### src/rtl/functional_unit.sv
// functional_unit: single-cycle ALU / address generator with registered wakeup broadcasts
module functional_unit (
    input  logic        clk,
    input  logic        reset,
    input  logic        write_enable,
    input  logic [3:0]  ALUControl,
    input  logic        ALUSrc,
    input  logic        is_for_lsq,
    input  logic [31:0] imm,
    input  logic [31:0] rs1_value,
    input  logic [31:0] rs2_value,
    input  logic [5:0]  tag_to_output,
    input  logic [5:0]  rob_index,
    output logic        is_available,
    output logic        wakeup_active,
    output logic [5:0]  wakeup_rob_index,
    output logic [5:0]  wakeup_tag,
    output logic [31:0] wakeup_value,
    output logic        lsq_wakeup_active,
    output logic [5:0]  lsq_wakeup_rob_index,
    output logic [31:0] lsq_wakeup_value
);
    logic [31:0] b, alu, res;
    logic        reg_issue, lsq_issue;

    always_comb begin
        b = ALUSrc ? imm : rs2_value;
        alu = '0;
        case (ALUControl)
            4'b0000: alu = rs1_value & b;
            4'b0001: alu = rs1_value | b;
            4'b0010: alu = rs1_value + b;
            4'b0011: alu = rs1_value ^ b;
            4'b0110: alu = rs1_value - b;
            4'b0100: alu = rs1_value << b[4:0];
            4'b0101: alu = rs1_value >> b[4:0];
            4'b1000: alu = $signed(rs1_value) >>> b[4:0];
            4'b0111: alu = {31'b0, $signed(rs1_value) < $signed(b)};
            4'b1001: alu = {31'b0, rs1_value < b};
            4'b1010: alu = b;
            default: alu = '0;
        endcase
        // x0 never receives a nonzero value
        res = is_for_lsq ? rs1_value + b : (tag_to_output == '0 ? '0 : alu);
        reg_issue = write_enable && !is_for_lsq;
        lsq_issue = write_enable && is_for_lsq;
    end

    assign is_available = reset;

    always_ff @(posedge clk or negedge reset) begin
        if (!reset) begin
            wakeup_active        <= 1'b0;
            wakeup_rob_index     <= '0;
            wakeup_tag           <= '0;
            wakeup_value         <= '0;
            lsq_wakeup_active    <= 1'b0;
            lsq_wakeup_rob_index <= '0;
            lsq_wakeup_value     <= '0;
        end else begin
            wakeup_active        <= reg_issue;
            wakeup_rob_index     <= reg_issue ? rob_index : '0;
            wakeup_tag           <= reg_issue ? tag_to_output : '0;
            wakeup_value         <= reg_issue ? res : '0;
            lsq_wakeup_active    <= lsq_issue;
            lsq_wakeup_rob_index <= lsq_issue ? rob_index : '0;
            lsq_wakeup_value     <= lsq_issue ? res : '0;
        end
    end
endmodule

### config.mk
export PLATFORM = ihp-sg13g2
export DESIGN_NAME = functional_unit
export DESIGN_NICKNAME = d
export VERILOG_FILES = /design/src/rtl/functional_unit.sv
export SDC_FILE = /design/constraint.sdc
export NUM_CORES = 1
export LEC_CHECK = 0
export BUFFER_PORTS_ARGS = -buffer_cell sg13g2_buf_2
export CORE_UTILIZATION = 40
export CTS_CLUSTER_SIZE = 5
export DETAILED_ROUTE_END_ITERATION = 16
export SYNTH_ARGS = -nofsm -noshare
export SYNTH_HDL_FRONTEND = slang
export SYNTH_SLANG_ARGS = --single-unit
export TNS_END_PERCENT = 1
### constraint.sdc
create_clock -name clk -period 3.3 [get_ports clk]
set_input_delay 0.495 -clock clk [delete_from_list [all_inputs] [get_ports clk]]
set_output_delay 0.495 -clock clk [all_outputs]
set_load 0.1 [all_outputs]
== Word-level counts from Yosys, hierarchy flattened ==
Cells that the tools add are included.
Word-level totals
  bits in registers: 84
  bits of input ports: 117
  output and inout bits: 85
  word-level logic and storage cells: 41
Operators by class
  $add $sub $neg: 2
  order comparisons: 2
  equality and inequality tests: 10
  shift operators: 3
  mux-type cells: 9
  bitwise logic cells: 3
  reductions and logical operators: 5
Operators with widths (number)
  32-bit one-hot mux with 11 select lines: 1
  32-bit two-way mux: 5
  32-bit < comparator: 2
  32-bit adder: 1
  32-bit bitwise AND: 1
  32-bit bitwise OR: 1
  32-bit by 5-bit left shift with 32-bit output: 1
  32-bit by 5-bit >> shifter with 32-bit output: 1
  32-bit by 5-bit >>> shifter with 32-bit output: 1
  32-bit subtractor: 1
  32-bit XOR: 1
  6-bit two-way mux: 3
  4-bit by 3-bit == test with 1-bit output, second input constant: 4
  4-bit == test, second input constant: 3
  4-bit by 2-bit == test with 1-bit output, second input constant: 2
  6-bit logical NOT: 1
  4-bit by 1-bit == test with 1-bit output, second input constant: 1
  4-bit logical NOT: 1
  1-bit logical AND: 2
  1-bit logical NOT: 1

== Longest topological paths before layout ==
  depth after elaboration: 6
  gate-level depth with buffers: 26
  depth with buffers taken out: 18

== Least setup slack after synthesis ==
No wires, ideal clock.
  path kind: input to register
  start point: in ALUSrc
  end point: reg lsq_wakeup_value[31]
  setup time: 0.117 ns
  arrival time: 3.231 ns
  data required time: 3.183 ns
  slack: -0.048 ns
  cell stages on the path: 25
  buffers on the path: 7
  path through: buf_8 mux2_1 buf_8 nor3_1 or4_1 o21ai_1 o21ai_1 a221oi_1 o21ai_1 buf_8 o21ai_1 nand3_1 a221oi_1 buf_4 a221oi_1 a21oi_1 a221oi_1 buf_2 or4_1 buf_2 nand4_1 buf_4 a22oi_1 or3_1 and3_1
On the way
  longest elaborated chain between the ends: 6
  elaborated cells between the ends (all ways): 13
  those cells by class: add/sub (2); shift (3); mux (5); bitwise (3)
RTL lines
  start: declaration: RTL line 7  | input logic ALUSrc,
  32-bit two-way mux (*): RTL line 27  | b = ALUSrc ? imm : rs2_value;
  32-bit subtractor (tied with other cells): RTL line 34  | 4'b0110: alu = rs1_value - b;
  32-bit one-hot mux with 11 select lines: RTL line 29  | case (ALUControl)
  32-bit two-way mux: RTL line 44  | res = is_for_lsq ? rs1_value + b : (tag_to_output == '0 ? '0 : alu);
  32-bit two-way mux (*): RTL line 44
  32-bit two-way mux (*): RTL line 67  | lsq_wakeup_value <= lsq_issue ? res : '0;
  end signal: assignment: RTL line 67
  end: declaration: RTL line 21  | output logic [31:0] lsq_wakeup_value
Every way passes the cells marked *; elsewhere a longest branch is shown, timed or not.

== Worst setup path in the final report ==
Ends and elaborated chain as after synthesis.

==> metrics.cfg <==
[status]
status = complete, but fails checks
violations = max-fanout violations, negative setup slack

[detailed_routing]
viasPerCell = 6.400
wl_metal3_um = 29830
drc = 0
drt-initial-drc-count = 1195
wl_um = 66400
avgRoutedWirePerCell_um = 29.56
antenna_left = 0
route.vias.total = 14375
dr.pass1.iters = 5
metal4_length_um = 5431
routedLengthmetal2_um = 31020

[placed_design]
finalWeightedCongestion = 0.5926
dp.cells = 2207
portBuffers = 201
dpl.hpwl_um = 56390

[global_route]
grt-ovfl-total = 0
antenna_found_initial = 0
grt_use_total_pct = 12.25
grt_pass1_wl_um = 98240
grt_max_degree = 17
first_global_vias = 13875

[power]
p_int_w = 0.002832
power_density_nw_per_um2 = 172.1
total_power_w = 0.004310
power_frac_seq_pct = 34.1
leakagePower_nw = 1703
clkPwrFrac_pct = 25.5
p_sw_w = 0.001477
peakVddDrop_uv = 6124
netSwitchingFraction_pct = 34.27
p_comb_share_pct = 40.4

[die]
rows = 59
coreArea_um2 = 50740
die_w_um = 262.8
initial_core_util_pct = 40.92
dieHeight_um = 262.8
die-area_um2 = 69090
ios = 202
nWellTaps = 0

[worst_setup_path]
crit_start = ALUSrc
worstSetupPathType = input port to flip-flop
critPathRequiredTime_ns = 3.49
start_kind = input port
cp-end-kind = flip-flop
worstPathArrival_ns = 3.71
worstPathMaxFanout = 7

[final_layout]
synthToLayoutAreaGrowth_pct = 20.59
antennaDiodeCount = 0
layout.nets = 2353
drive_above_1_share_pct = 12.02
finalNonFillerCells = 2246

[clock_network]
cts_root_buf = buf_8
cts_buffers = 17
clock_path_buffers = 2
path_clk_slew_ns = 0.03
cts_tree = done
clkSinkCount = 84
cts_max_level = 4

[synth]
yosys.area.top_type_share_pct = 19.82
ys_ff_latch = 84
yosysSeqAreaShare_pct = 19.82
netlist_instances = 1801
synth.distinct_cells = 30
netlist_area_um2 = 20770
yosysMostFrequentCell = nor2_1
synth_top_area_cell = dfrbpq_1
avgSynthCellArea_um2 = 11.53
synth_top_cells_by_area = dfrbpq_1 20%, a21oi_1 9.0%, o21ai_1 8.7%
yosys_most_used_dff = dfrbpq_1
synth_top_cells_by_count = 247 x nor2_1, 205 x a21oi_1, 198 x o21ai_1
syn_nets = 1918
yosysWarnings = 1

[sta]
hold_viol_final = 0
drv_fanout = 1
rsz0062_at_grt = true
setup_ws_ns = -0.2198
post-route-period-util_pct = 106.7
relSlewSlack_pct = 70.06
maxSlewViolCount = 0
whs_ns = 0.3420
worstMarginPinSlew_ns = 0.7507
setup-violations-final = 11
period_needed_ns = 3.520
fmax_mhz = 284.1

[hold_path]
min_from = rob_index[2]
hp-class = input port to flip-flop

[flow_run]
drv_cap = 0

-- worst max-delay path, cell delays in order --
cell and delay [ns]:
buf_16 0.05, mux2_1 0.17, a21o_1 0.11, a221oi_1 0.22, buf_1 0.13, a21oi_1 0.05, nor3_1 0.23, nor4_2 0.09
o21ai_1 0.16, buf_8 0.13, nand3_1 0.09, nand3_1 0.07, a221oi_1 0.11, buf_8 0.11, o21ai_1 0.09, buf_2 0.11
nand4_1 0.09, buf_2 0.12, a221oi_1 0.17, buf_2 0.14, or4_1 0.12, nand4_1 0.14, buf_2 0.13, a22oi_1 0.14
or3_1 0.12, and3_1 0.11
-- final cells by class --
type                            count  area, µm²
Inverter                           51      277.6
Fill cell                        3261      25700
Clock buffer                       17      749.3
Sequential cell                    84       4115
Multi-Input combinational cell   1443      14650
Timing Repair Buffer              639       5180
Clock inverter                     12      65.32
-- registers in the layout, summed over array words and instances (netlist names) --
register,count
lsq_wakeup_value,32
wakeup_value,32
lsq_wakeup_rob_index,6
wakeup_rob_index,6
wakeup_tag,6
lsq_wakeup_active,1
wakeup_active,1
-- worst paths after layout --
check,endpoint,slack [ns],cells after the start
worst min-delay path,lsq_wakeup_rob_index[2],0.34,2
min in group asynchronous,lsq_wakeup_rob_index[1],0.45,1
worst max-delay path,lsq_wakeup_value[31],-0.22,26
max in group asynchronous,wakeup_value[15],1.96,5
-- power by group through the flow --
stage,clock network [W],logic (W),registers [W]
2_1_floorplan,0,0.000940,0.00170
3_3_place_gp,0,0.00167,0.00148
3_5_place_dp,0,0.00169,0.00148
4_1_cts,0.00112,0.00171,0.00147
5_1_grt,0.00117,0.00187,0.00147
6_report,0.00110,0.00174,0.00147
-- kinds of logic (layout without fill, tap and decap cells) --
kind of cell,Yosys count,count (layout),synth area share (%)
xor+xnor,72,72,5.033
buf+inv,274,719,9.839
simple gates,711,711,27.86
mux,110,110,10.96
flops,84,84,19.82
compound gates,550,550,26.49
-- timing repair --
action | in CTS | in global routing
gates resized for setup | 8 | 10
hold buffers | 0 | 0
pin swaps | 22 | 13
endpoints found under the setup margin | 12 | 22
endpoints found under the hold margin | 0 | 0
setup buffers | 6 | 4
cloned | 0 | 0
-- per-stage QoR --
step	worst slack [ns]	util [%]	instance area (µm²)	TNS, ns
3_5_place_dp	-0.5249	47.41	24060	-7.030
4_1_cts	-0.1167	49.22	24970	-0.6891
3_3_place_gp	-0.4621	47.41	24060	-5.443
6_report	-0.2198	49.35	25040	-1.235
2_1_floorplan	-0.02125	-	20770	-0.02125
5_1_grt	-0.3788	49.35	25040	-3.885
-- routing by layer --
| layer | up-vias | part of all wire, % | track usage (%) |
|---|---|---|---|
| Metal2 | 6532 | 47 | 29.17 |
| Metal5 | - | 0.17 | 0 |
| Metal4 | 23 | 8.2 | 0.9656 |
| Metal1 | 7147 | - | - |
| Metal3 | 673 | 45 | 19.85 |
-- cell usage in the layout (no fill, tap or decap) --
cell type and count:
buf_1 395, nor2_1 246, buf_2 238, a21oi_1 202
o21ai_1 198, nand2_1 183, mux2_1 95, dfrbpq_1 84
and2_1 69, inv_1 63, a22oi_1 60, nand3_1 50
a221oi_1 49, nor2b_1 43, xnor2_1 43, nor3_1 41
a21o_1 38, xor2_1 29, nand2b_1 28, buf_16 17
nand4_1 14, mux4_1 14, or2_1 12, or4_1 7
buf_8 5, or3_1 4, nor3_2 3, and3_1 3
a21oi_2 3, nor4_1 3, nand3b_1 3, nor2_2 1
mux2_2 1, nor4_2 1, buf_4 1
Power figures use the tool's default switching activity.
